<file path="config.mk">
export PLATFORM = ihp-sg13g2
export DESIGN_NAME = sign_narrow_16to9
export DESIGN_NICKNAME = d
export VERILOG_FILES = /design/src/rtl/cpu_width_pkg.sv /design/src/rtl/narrow_fit_check.sv /design/src/rtl/sign_narrow_16to9.sv
export SDC_FILE = /design/constraint.sdc
export NUM_CORES = 1
export LEC_CHECK = 0
export BUFFER_PORTS_ARGS = -buffer_cell sg13g2_buf_2
export CORE_AREA = 30 30 93 96
export CTS_CLUSTER_DIAMETER = 60
export DETAILED_ROUTE_END_ITERATION = 12
export DIE_AREA = 0 0 123 126
export PLACE_DENSITY = 0.83
export SLEW_MARGIN = 20
export SYNTH_ARGS = -nofsm -noshare
export SYNTH_HDL_FRONTEND = slang
export SYNTH_SLANG_ARGS = --single-unit
</file>
<file path="constraint.sdc">
create_clock -name clk -period 1.6 [get_ports clk]
set_input_delay 0.16 -clock clk [delete_from_list [all_inputs] [get_ports clk]]
set_output_delay 0.16 -clock clk [all_outputs]
set_load 0.05 [all_outputs]
</file>
<file path="src/rtl/cpu_width_pkg.sv">
// Shared width constants, 9-bit immediate limits and buffer state type for the
// 16<->9 bit sign conversion stages.
package cpu_width_pkg;
    localparam int IN_W  = 16;
    localparam int OUT_W = 9;

    localparam logic [OUT_W-1:0] IMM9_MAX = 9'h0FF;
    localparam logic [OUT_W-1:0] IMM9_MIN = 9'h100;

    typedef enum logic {
        EMPTY = 1'b0,
        FULL  = 1'b1
    } narrow_state_t;
endpackage

</file>
<file path="src/rtl/narrow_fit_check.sv">
// Purpose: narrows a 16-bit signed value to 9 bits, saturating or wrapping on overflow.
// Latency: purely combinational.
// Backpressure: none; the caller decides when the result is captured.
module narrow_fit_check
    import cpu_width_pkg::*;
(
    input  logic [IN_W-1:0]  data_in,
    input  logic             sat_en,
    output logic [OUT_W-1:0] data_narrow,
    output logic             ovf
);
    logic [IN_W-OUT_W:0] hi_bits;
    logic                fits;

    // The value fits only if every bit above the 9-bit sign position repeats it.
    assign hi_bits = data_in[IN_W-1:OUT_W-1];
    assign fits    = (&hi_bits) | ~(|hi_bits);

    always_comb begin
        ovf         = ~fits;
        data_narrow = data_in[OUT_W-1:0];
        if (!fits && sat_en) begin
            data_narrow = data_in[IN_W-1] ? IMM9_MIN : IMM9_MAX;
        end
    end
endmodule

</file>
<file path="src/rtl/sign_narrow_16to9.sv">
// Purpose: registered 16-to-9 bit signed narrowing with overflow status and event counter.
// Latency: one cycle from accept to out_valid.
// Backpressure: one-entry buffer; in_ready follows out_ready when full, so drain and refill share a cycle.
module sign_narrow_16to9
    import cpu_width_pkg::*;
#(
    parameter int CNT_W = 8
)
(
    input  logic             clk,
    input  logic             rst,
    input  logic             in_valid,
    output logic             in_ready,
    input  logic [IN_W-1:0]  data_in,
    input  logic             sat_en,
    output logic             out_valid,
    input  logic             out_ready,
    output logic [OUT_W-1:0] data_out,
    output logic             ovf,
    output logic             ovf_sticky,
    output logic [CNT_W-1:0] ovf_count,
    input  logic             clr_status
);
    narrow_state_t    state;
    narrow_state_t    state_nxt;
    logic             accept;
    logic             drain;
    logic [OUT_W-1:0] fit_dat;
    logic             fit_ovf;
    logic [CNT_W-1:0] cnt_base;

    narrow_fit_check u_fit (
        .data_in     (data_in),
        .sat_en      (sat_en),
        .data_narrow (fit_dat),
        .ovf         (fit_ovf)
    );

    assign accept = in_valid & in_ready;
    assign drain  = out_valid & out_ready;

    always_ff @(posedge clk or posedge rst) begin
        if (rst) begin
            state <= EMPTY;
        end else begin
            state <= state_nxt;
        end
    end

    always_comb begin
        state_nxt = state;
        case (state)
            EMPTY:   if (accept) state_nxt = FULL;
            FULL:    if (drain && !accept) state_nxt = EMPTY;
            default: state_nxt = EMPTY;
        endcase
    end

    always_comb begin
        out_valid = (state == FULL);
        in_ready  = (state == EMPTY) | out_ready;
    end

    always_ff @(posedge clk or posedge rst) begin
        if (rst) begin
            data_out <= '0;
            ovf      <= 1'b0;
        end else if (accept) begin
            data_out <= fit_dat;
            ovf      <= fit_ovf;
        end
    end

    // A clear in the same cycle as a new overflow counts that overflow from zero.
    assign cnt_base = clr_status ? '0 : ovf_count;

    always_ff @(posedge clk or posedge rst) begin
        if (rst) begin
            ovf_sticky <= 1'b0;
            ovf_count  <= '0;
        end else if (accept && fit_ovf) begin
            ovf_sticky <= 1'b1;
            ovf_count  <= (cnt_base == '1) ? cnt_base : cnt_base + CNT_W'(1);
        end else if (clr_status) begin
            ovf_sticky <= 1'b0;
            ovf_count  <= '0;
        end
    end
endmodule

</file>
Word level (Yosys, flattened, before mapping)
Cells that the tools add are included.
Widths: inputs -> output; s select.
Storage, ports and cells
  bits in registers: 20
  output and inout bits: 21
  input port bits: 22
  logic and storage cells: 32
Operators by class
  add/subtract/negate cells: 1
  reduce and logical (&&, ||, !) cells: 8
  muxes and demuxes: 10
  bitwise gates (word level): 7
  eq/ne operators: 1
Operator list (number)
  $mux 8: 3
  $mux 9: 2
  $add 8x1->8 const B: 1
  $eq 8x8->1 const B: 1
  $reduce_and 8->1: 1
  $reduce_or 8->1: 1
  $mux 1: 4
  $logic_and 1x1->1: 3
  $not 1->1: 3
  $and 1x1->1: 2
  $logic_not 1->1: 2
  $or 1x1->1: 2
  $pmux 1 s2: 1
  $reduce_bool 2->1: 1

Logic depth before layout (Yosys ltp)
Gate-level depths: netlist of run 1.
  word-level depth: 7
  depth in mapped cells: 6
  mapped depth without buffers: 5

Cells and area by module
A second synthesis of run 1 with hierarchy kept.
Second synthesis, totals
  cell total of the unflattened synthesis: 99
  area total of the unflattened synthesis: 1925.0 um^2
Modules (own cells, without submodules)
  sign_narrow_16to9: sequential area each 979.8 um^2, area an instance 1638.4 um^2, cells each 81, times used 1
  narrow_fit_check: sequential area each 0.0 um^2, area an instance 286.6 um^2, cells each 18, times used 1

Least setup slack after synthesis of run 1
OpenSTA, ideal clock, no wires.
  path type: reg-to-reg
  start: reg state (netlist: out_valid)
  end: reg data_out[1]
  path buffers: 1
  data required time: 1.479 ns
  library setup time: 0.121 ns
  path slack: 0.452 ns
  arrival time: 1.028 ns
  stages on the path, launching flop included: 7
  period minus slack after synthesis: 1.148 ns
  cell sequence: dfrbpq_1 nor2b_2 inv_1 nand2_1 buf_2 nand2_1 nand3b_1
On the way
  word-level cells in the longest chain between the ends: 3
RTL lines
  start: declaration: line sign_narrow_16to9.sv:24  | narrow_state_t state;
  start signal: assignment: line sign_narrow_16to9.sv:46  | state <= state_nxt;
  $not 1->1
  $or 1x1->1: line sign_narrow_16to9.sv:61  | in_ready = (state == EMPTY) | out_ready;
  named net in_ready: line sign_narrow_16to9.sv:13  | output logic in_ready,
  $and 1x1->1: line sign_narrow_16to9.sv:39  | assign accept = in_valid & in_ready;
  end signal: assignment: line sign_narrow_16to9.sv:69  | data_out <= fit_dat;
  end: declaration: line sign_narrow_16to9.sv:18  | output logic [OUT_W-1:0] data_out,
The timed path passes the listed nets, and every way through them passes these cells.
A chain may end at the register's enable or synchronous reset.

Final worst setup path of run 1
  start: reg state (netlist: out_valid)
  end: reg data_out[0]
On the way
  word-level cells in the longest chain between the ends: 3
RTL lines (line)
  $not 1->1
  $or 1x1->1: sign_narrow_16to9.sv:61
  $and 1x1->1: sign_narrow_16to9.sv:39
Every way passes these cells.

==> results.cfg, run 1 <==
[finish]
insertedDiodeCount = 0
area_delta_synth_final_pct = 21.60
nets = 186
nFillCells = 229
final_cells = 162
final_common_cell = buf_2
final_cell_mix = buf_2 (47), dfrbpq_1 (20), nand3b_1 (14)
drive_gt1_share_pct = 30.25

[die]
tap_cells = 0
die_area_sq_um = 15500
start_util_pct = 47.96
dieHeight_um = 126
coreArea_sq_um = 4010
die_w_um = 123
row_count = 17
ios = 43

[flow_run]
maxCapViolCount = 0

[yosys]
syn_avg_cell_area_sq_um = 16.87
muxShareOfSynthArea_pct = 0.9434
ys.flop_type = dfrbpq_1
yosys.area_share.simple_pct = 33.11
netlist_area_sq_um = 1923
syn_nets = 136
synth_comb_area_leader = simple AND/OR/NAND/NOR gates
synth_compound_area_share_pct = 8.110
synthXorXnorAreaFrac_pct = 0
ys_types = 25
ys_ff_latch = 20
yosysSeqAreaShare_pct = 50.95
yosys_warnings = 1
netlist_instances = 114

[global_route]
overflow = 0
grt_pass1_wl_mm = 7.041
grt_start_max_net_pins = 9
antenna_found_initial = 0
track_usage_pct = 4.201
grt_pass1_vias = 1007

[timing]
relSlewSlack_pct = 89.69
final.setup.worst_slack_ns = 0.5412
worst_pin_slew_ns = 0.2586
fmax_mhz = 944.4
tns_ns = 0
skew_ns = 0.005186
setup_viol = 0
period_needed_ns = 1.059
drv_fanout = 0
finalHoldViolations = 0
rsz0062_at_grt = false
drv_slew = 0
post-route-period-util_pct = 66.18

[clock_network]
cts_tree = done
clkLatencyLatePin_ns = 0.19
cts.clk_slew.worst_paths_ns = 0.06
clock_sinks = 20
ctsRootBufferMaster = buf_2
cts_buffers = 5
h-tree-depth = 2
post_cts.repair.setup_buffers = 0
cts-hold-fix-buffers = 0
cts_resized = 0
max-clock-path-buffers = 2

[critical_path]
slowest_stage = dfrbpq_1
required_ns = 1.69
critPathKind = reg2reg
slowest_delay_ns = 0.19
path_cells = nor2b_2 -> inv_1 -> nand2_1 -> buf_1 -> nor3_1 -> or3_1
start_kind = register
cp.arrival_ns = 1.15
crit_fanout = 8
crit_path_end_kind = register
r2r_slack_ns = 0.54

[routing]
vias = 1019
drt_iter0_markers = 96
post-route-drc-count = 0
dr.pass1.iters = 4
routed_via_density = 6.290
wl_per_cell_um = 28.98
finalWirelength_mm = 4.694
ant_nets = 0

[power_and_ir_drop]
p_total_uw = 1107
power.density_nw_per_um2 = 473.5
peakVddDrop_uv = 3606
cellLeakagePower_uw = 0.1150

[status]
outcome = finished, final reports clean

[placement]
gp_congestion = 0.5253
numPortBuffers = 42
pre_cts_slack_ns = 0.3983
dp_hpwl_mm = 3.968
place_inst = 157

[worst_hold_path]
hp-class = in2reg
final timing paths:
check	from	to	depth (start not counted)
worst min-delay path	clr_status	ovf_count[3]	2
max in group asynchronous	rst	ovf_count[6]	3
worst min register to register	data_out[8]	data_out[8]	2
worst max register to register	out_valid	data_out[0]	6
min in group asynchronous	rst	ovf	2
worst max-delay path	out_valid	data_out[0]	6
per-stage QoR:
stage | cell area [sq um] | utilization (%) | hold slack [ns]
after global placement | 2293 | 57.19 | 0.2993
after detailed placement | 2293 | 57.19 | 0.2892
after CTS | 2339 | 58.33 | 0.1011
after floorplan | 1923 | - | 0.2681
final | 2339 | 58.33 | 0.1054
after global routing | 2339 | 58.33 | 0.09030
cell type report:
cell class                 instances  area (sq um)  share of cell area (%)
clock buffer                       5         45.36                   1.939
inverter                          13         70.76                   3.026
multi-input combinational         75         811.0                   34.68
sequential                        20         979.8                   41.89
timing repair buffer              49         431.8                   18.46
power by group:
part / switching (uW) / total (uW) / internal (uW)
Sequential: 16.2 / 738 / 722
Combinational: 137 / 205 / 68.2
Clock: 102 / 164 / 62.2
metal layers:
metal | GRT usage (%) | part of all wire (%) | wire (um)
Metal3 | 6.191 | 43 | 2004
Metal4 | 0 | 2.7 | 126
Metal2 | 11.26 | 54 | 2548
Metal5 | 0 | 0.30 | 14
synthesized netlist by cell type, types with 2 or more instances:
| master | number | area [sq um] |
|---|---|---|
| nand3b_1 | 14 | 177.8 |
| a221oi_1 | 5 | 72.58 |
| and2_1 | 5 | 45.36 |
| a21o_1 | 2 | 25.40 |
| nand2_1 | 10 | 72.58 |
| nand4_1 | 4 | 43.55 |
| nor2_1 | 3 | 21.77 |
| inv_1 | 13 | 70.76 |
| buf_1 | 2 | 14.52 |
| and4_1 | 4 | 58.06 |
| nor4_1 | 5 | 54.43 |
| nor3_1 | 4 | 36.29 |
| dfrbpq_1 | 20 | 979.8 |
| buf_2 | 2 | 18.14 |
| buf_4 | 2 | 29.03 |
| a22oi_1 | 2 | 21.70 |
| nand3_1 | 6 | 54.43 |
| a21oi_1 | 4 | 36.29 |
critical path: cells and delay by family (launching register included):
kind,cells,cell delay (ns)
AND/OR/NAND/NOR,4,0.50
flip-flops,1,0.19
buffers and inverters,2,0.26
flip-flops by register name (all words and copies together) (netlist names):
register,count
ovf_sticky,1
ovf_count,8
out_valid,1
data_out,9
ovf,1
kinds of logic (layout without fill, tap and decap cells):
| group | Yosys count | in the layout |
|---|---|---|
| DFF | 20 | 20 |
| AOI/OAI and AO/OA | 13 | 13 |
| muxes | 1 | 1 |
| buffers and inverters | 19 | 67 |
| and+or+nand+nor | 61 | 61 |
Note: power is estimated with default switching activity, not from simulation.
==> run 2, diff against run 1 <==
CORE_AREA = not set   (was 30 30 93 96)
CORE_MARGIN = 30   (was not set)
CORE_UTILIZATION = 45   (was not set)
DIE_AREA = not set   (was 0 0 123 126)
PLACE_DENSITY = 0.8   (was 0.83)
clock period = 0.85 ns   (was 1.6 ns; I/O delays follow)
==> results.cfg, run 2 (synthesized netlist as in run 1, its figures left out) <==
[status]
outcome = complete, but fails checks
violations = negative setup slack

[critical_path]
cp.arrival_ns = 1.00
cp-startpoint = ovf_count[1]
ff2ff_path_depth = 5
r2r_end = ovf_count[3]
r2r_slack_ns = -0.07
crit_path_end_kind = register
required_ns = 0.92
crit_end = ovf_count[3]
start_kind = register
critPathKind = reg2reg
r2r_start = ovf_count[1]
crit_fanout = 3

[worst_hold_path]
hp-class = in2reg

[routing]
finalWirelength_mm = 5.074
post-route-drc-count = 0
drt_iter0_markers = 91
wl_per_cell_um = 26.85
dr.pass1.iters = 4
ant_nets = 0
vias = 1080
routed_via_density = 5.714

[global_route]
track_usage_pct = 4.479
grt_pass1_vias = 1050
antenna_found_initial = 0
overflow = 0
grt_pass1_wl_mm = 7.610
grt_start_max_net_pins = 9

[finish]
final_cell_mix = buf_2 (50), buf_1 (24), nand3b_1 (14)
final_common_cell = buf_2
drive_gt1_share_pct = 45.50
nets = 210
largestRegisters = data_out: 9 flops, ovf_count: 8 flops
final_cells = 189
nFillCells = 221
area_delta_synth_final_pct = 43.11
largest_reg_flops = 9
insertedDiodeCount = 0
design_area_sq_um = 2752
top_register = data_out

[clock_network]
clock_sinks = 20
h-tree-depth = 2
cts.clk_slew.worst_paths_ns = 0.07
max-clock-path-buffers = 2
clkLatencyLatePin_ns = 0.19
ctsRootBufferMaster = buf_2
cts_tree = done
cts_buffers = 5

[power_and_ir_drop]
clockPowerShare_pct = 16.2
peakVddDrop_uv = 5276
power.density_nw_per_um2 = 800.1
swShare_pct = 23.27
cellLeakagePower_uw = 0.1050
power_frac_comb_pct = 20.4
p_total_uw = 2202
p_seq_share_pct = 63.4
p_int_uw = 1690
p_switching_uw = 512.4

[timing]
worst_pin_slew_ns = 0.2345
finalHoldViolations = 0
setup_viol = 11
period_needed_ns = 0.9233
rsz0062_at_grt = true
post-route-period-util_pct = 108.6
tns_ns = -0.3228
drv_slew = 0
drv_fanout = 0
finalHoldWorstSlack_ns = 0.08563
skew_ns = 0.008591
relSlewSlack_pct = 90.65
final.setup.worst_slack_ns = -0.07326
fmax_mhz = 1083

[flow_run]
maxCapViolCount = 0

[die]
ios = 43
tap_cells = 0
die_w_um = 125.4
coreArea_sq_um = 4164
die_area_sq_um = 15720
start_util_pct = 46.19
row_count = 17
dieHeight_um = 125.4

[placement]
place_inst = 178
dpl-instance-area_sq_um = 2560
numPortBuffers = 42
gp_congestion = 0.5393
dp_hpwl_mm = 4.179
-- run 2: changes by cell type in the layout (fill, tap and decap cells not counted), moves of 7 or more --
cell	change
buf_1	+17
nand2_1	-9
nand2_2	+9
buf_8	+7
dfrbpq_1	-7
dfrbpq_2	+7
-- run 2: critical path, cell delays in order, from the launching register on --
cell and delay, ns:
dfrbpq_2 0.20, nand2_2 0.09, buf_8 0.10, nor4_2 0.17, and4_1 0.22, nor3_2 0.03
-- run 2: power by group through the flow --
stage / Combinational (uW) / Clock [uW] / Sequential [uW]
after floorplan: 133 / 0 / 1550
after global placement: 426 / 0 / 1410
after detailed placement: 438 / 0 / 1410
after CTS: 446 / 368 / 1400
after global routing: 481 / 396 / 1400
final: 449 / 357 / 1400
-- run 2: routing by layer --
layer   GRT usage (%)  vias to the layer above  routed length [um]
Metal2          12.55                      472                2862
Metal3          6.146                       33                2018
Metal5              0                        -                   0
Metal4              0                        0                 194
Metal1              -                      575                   -
-- run 2: layout make-up --
cell class / count / area [sq um] / share of cell area, %
Sequential cell: 20 / 992.5 / 36.06
Multi-Input combinational cell: 75 / 890.9 / 32.37
Inverter: 13 / 76.20 / 2.769
Clock buffer: 8 / 67.13 / 2.439
Timing Repair Buffer: 73 / 725.8 / 26.37
-- run 2: worst min path at each step --
stage	startpoint	endpoint	depth (start not counted)
6_report	data_in[1]	data_out[1]	3
5_1_grt	data_in[1]	data_out[1]	3
4_1_cts	data_in[1]	data_out[1]	3
3_5_place_dp	data_in[5]	data_out[5]	3
3_3_place_gp	data_out[8]	data_out[8]	2
2_1_floorplan	data_in[8]	data_out[8]	2
-- run 2: stage by stage --
stage / setup slack, ns / util (%)
2_1_floorplan: -0.08997 / -
3_5_place_dp: -0.1702 / 61.48
4_1_cts: -0.05962 / 64.36
3_3_place_gp: -0.1196 / 61.48
5_1_grt: -0.09864 / 66.10
6_report: -0.07326 / 66.10
-- run 2: repair_timing --
item                       CTS  global route
resized for setup            7            11
setup buffers                2             1
setup endpoints to repair    9            19
pin swaps                    9             9
hold buffers                 0             0
==> run 3, diff against run 2 <==
SYNTH_HIERARCHICAL = 1   (was not set)
==> results.cfg, run 3 <==
[status]
outcome = complete, but fails checks
violations = negative setup slack

[clock_network]
clock_sinks = 20
h-tree-depth = 2
cts.clk_slew.worst_paths_ns = 0.06
ctsRootBufferMaster = buf_2
cts_tree = done
max-clock-path-buffers = 2
cts_buffers = 5
clkLatencyLatePin_ns = 0.20
cts-hold-fix-buffers = 0

[global_route]
grt_pass1_wl_mm = 6.832
grt_start_max_net_pins = 9
track_usage_pct = 4.098
grt_pass1_vias = 988
antenna_found_initial = 0
overflow = 0

[yosys]
synth_top_area_share_pct = 50.90
synth_comb_area_leader = multiplexers
synthXorXnorAreaFrac_pct = 0
synth_area_leaders = dfrbpq_1 (51%), mux2_1 (20%), and4_1 (3.8%), inv_1 (2.5%), a21oi_1 (2.4%)
ys_types = 21
synth_compound_area_share_pct = 5.559
muxShareOfSynthArea_pct = 19.79
synth_common_cells = mux2_1 (21), dfrbpq_1 (20), inv_1 (9)
yosysMostFrequentCell = mux2_1
ys_ff_latch = 20
ys.flop_type = dfrbpq_1
netlist_instances = 99
syn_nets = 121
yosys_warnings = 4
syn_avg_cell_area_sq_um = 19.45
yosys.area_share.simple_pct = 19.51
yosysSeqAreaShare_pct = 50.90
netlist.top_cell.by_area = dfrbpq_1
netlist_area_sq_um = 1925

[flow_run]
maxCapViolCount = 0

[power_and_ir_drop]
p_int_uw = 1732
power_frac_comb_pct = 21.5
clockPowerShare_pct = 16.1
peakVddDrop_uv = 15240
power.density_nw_per_um2 = 825.1
cellLeakagePower_uw = 0.1077
p_seq_share_pct = 62.5
swShare_pct = 23.11
p_switching_uw = 520.7

[timing]
final.setup.worst_slack_ns = -0.006629
setup_viol = 2
finalHoldWorstSlack_ns = 0.07849
skew_ns = 0.004135
drv_fanout = 0
period_needed_ns = 0.8566
relSlewSlack_pct = 92.76
fmax_mhz = 1167
drv_slew = 0
tns_ns = -0.008561
post-route-period-util_pct = 100.8
worst_pin_slew_ns = 0.1816
rsz0062_at_grt = true
finalHoldViolations = 0

[routing]
wl_metal3_mm = 2.034
routed_via_density = 5.509
vias = 942
dr.pass1.iters = 5
wl_metal2_mm = 2.564
dr_wl_metal4_um = 112
wl_per_cell_um = 27.55
finalWirelength_mm = 4.711
drt_iter0_markers = 95
post-route-drc-count = 0
ant_nets = 0

[finish]
design_area_sq_um = 2731
insertedDiodeCount = 0
largestRegisters = data_out: 9 flops, ovf_count: 8 flops
final_common_cell = buf_2
area_delta_synth_final_pct = 41.85
top_register = data_out
final_cell_mix = buf_2 (47), mux2_1 (21), buf_1 (20)
drive_gt1_share_pct = 43.86
nets = 192
nFillCells = 221
largest_reg_flops = 9

[critical_path]
crit_fanout = 4
cp_top_family = simple AND/OR/NAND/NOR gates
path_cells = nand2b_2 -> and4_1 -> nand4_1 -> mux2_1
cp.arrival_ns = 0.94
critPathKind = reg2reg
critPathBufInv = 0
crit_path_end_kind = register
slowest_stage = dfrbpq_2
start_kind = register
required_ns = 0.94
slowest_delay_ns = 0.20

[placement]
dp_hpwl_mm = 3.888
gp_congestion = 0.5403
numPortBuffers = 42
dpl-instance-area_sq_um = 2449

[die]
die_area_sq_um = 15730
coreArea_sq_um = 4164
row_count = 17
die_w_um = 125.4
dieHeight_um = 125.4
ios = 43
start_util_pct = 46.23
tap_cells = 0

[worst_hold_path]
hp-class = in2reg
## run 3: layer usage
metal   global-route usage, %  share of wire (%)  vias to the layer above
Metal1                      -                  -                      510
Metal2                  10.35                 54                      417
Metal3                  6.371                 43                       15
Metal4                 0.1466                2.4                        0
Metal5                      0                  0                        -
## run 3: final cells by class
class / count / area [sq um] / share of cell area (%)
sequential: 20 / 990.7 / 36.28
clock buffer: 8 / 67.13 / 2.458
multi-input combinational: 67 / 909.0 / 33.29
timing repair buffer: 67 / 714.9 / 26.18
inverter: 9 / 48.99 / 1.794
## run 3: power by group through the flow
stage / clock network [uW] / logic, uW / registers (uW)
final: 363 / 484 / 1410
after CTS: 369 / 464 / 1410
after detailed placement: 0 / 460 / 1430
after global placement: 0 / 453 / 1430
after global routing: 406 / 513 / 1410
after floorplan: 0 / 143 / 1580
## run 3: metrics by stage
| step | total power [uW] | cells | utilization (%) | setup slack (ns) |
|---|---|---|---|---|
| after global placement | 1879 | 154 | 58.82 | -0.1627 |
| after floorplan | 1722 | 99 | - | -0.1537 |
| after CTS | 2241 | 167 | 61.96 | 0.003420 |
| final | 2253 | 171 | 65.58 | -0.006629 |
| after detailed placement | 1889 | 154 | 58.82 | -0.2501 |
| after global routing | 2331 | 171 | 65.58 | -0.06750 |
## run 3: final timing paths
kind / cells past startpoint / slack [ns] / end / startpoint
min reg2reg: 2 / 0.30 / ovf_sticky / ovf_sticky
max in group asynchronous: 3 / 0.42 / ovf_count[2] / rst
max: 4 / -0.007 / ovf_count[6] / out_valid
min: 2 / 0.08 / ovf_count[2] / clr_status
max reg2reg: 4 / -0.007 / ovf_count[6] / out_valid
min in group asynchronous: 2 / 0.23 / ovf_sticky / rst
## run 3: timing repair
item	in CTS	in global routing
setup endpoints to repair	6	16
pin swaps	7	11
setup buffers	5	4
resized for setup	6	10
## run 3: cells by family after synthesis
logic type	after synthesis
AOI/OAI and AO/OA	11
and+or+nand+nor	35
buffers and inverters	12
muxes	21
DFF	20
## run 3: worst reg2reg max path: stages (launching register included)
cell      delay, ns
dfrbpq_2       0.20
nand2b_2       0.05
and4_1         0.19
nand4_1        0.15
mux2_1         0.16
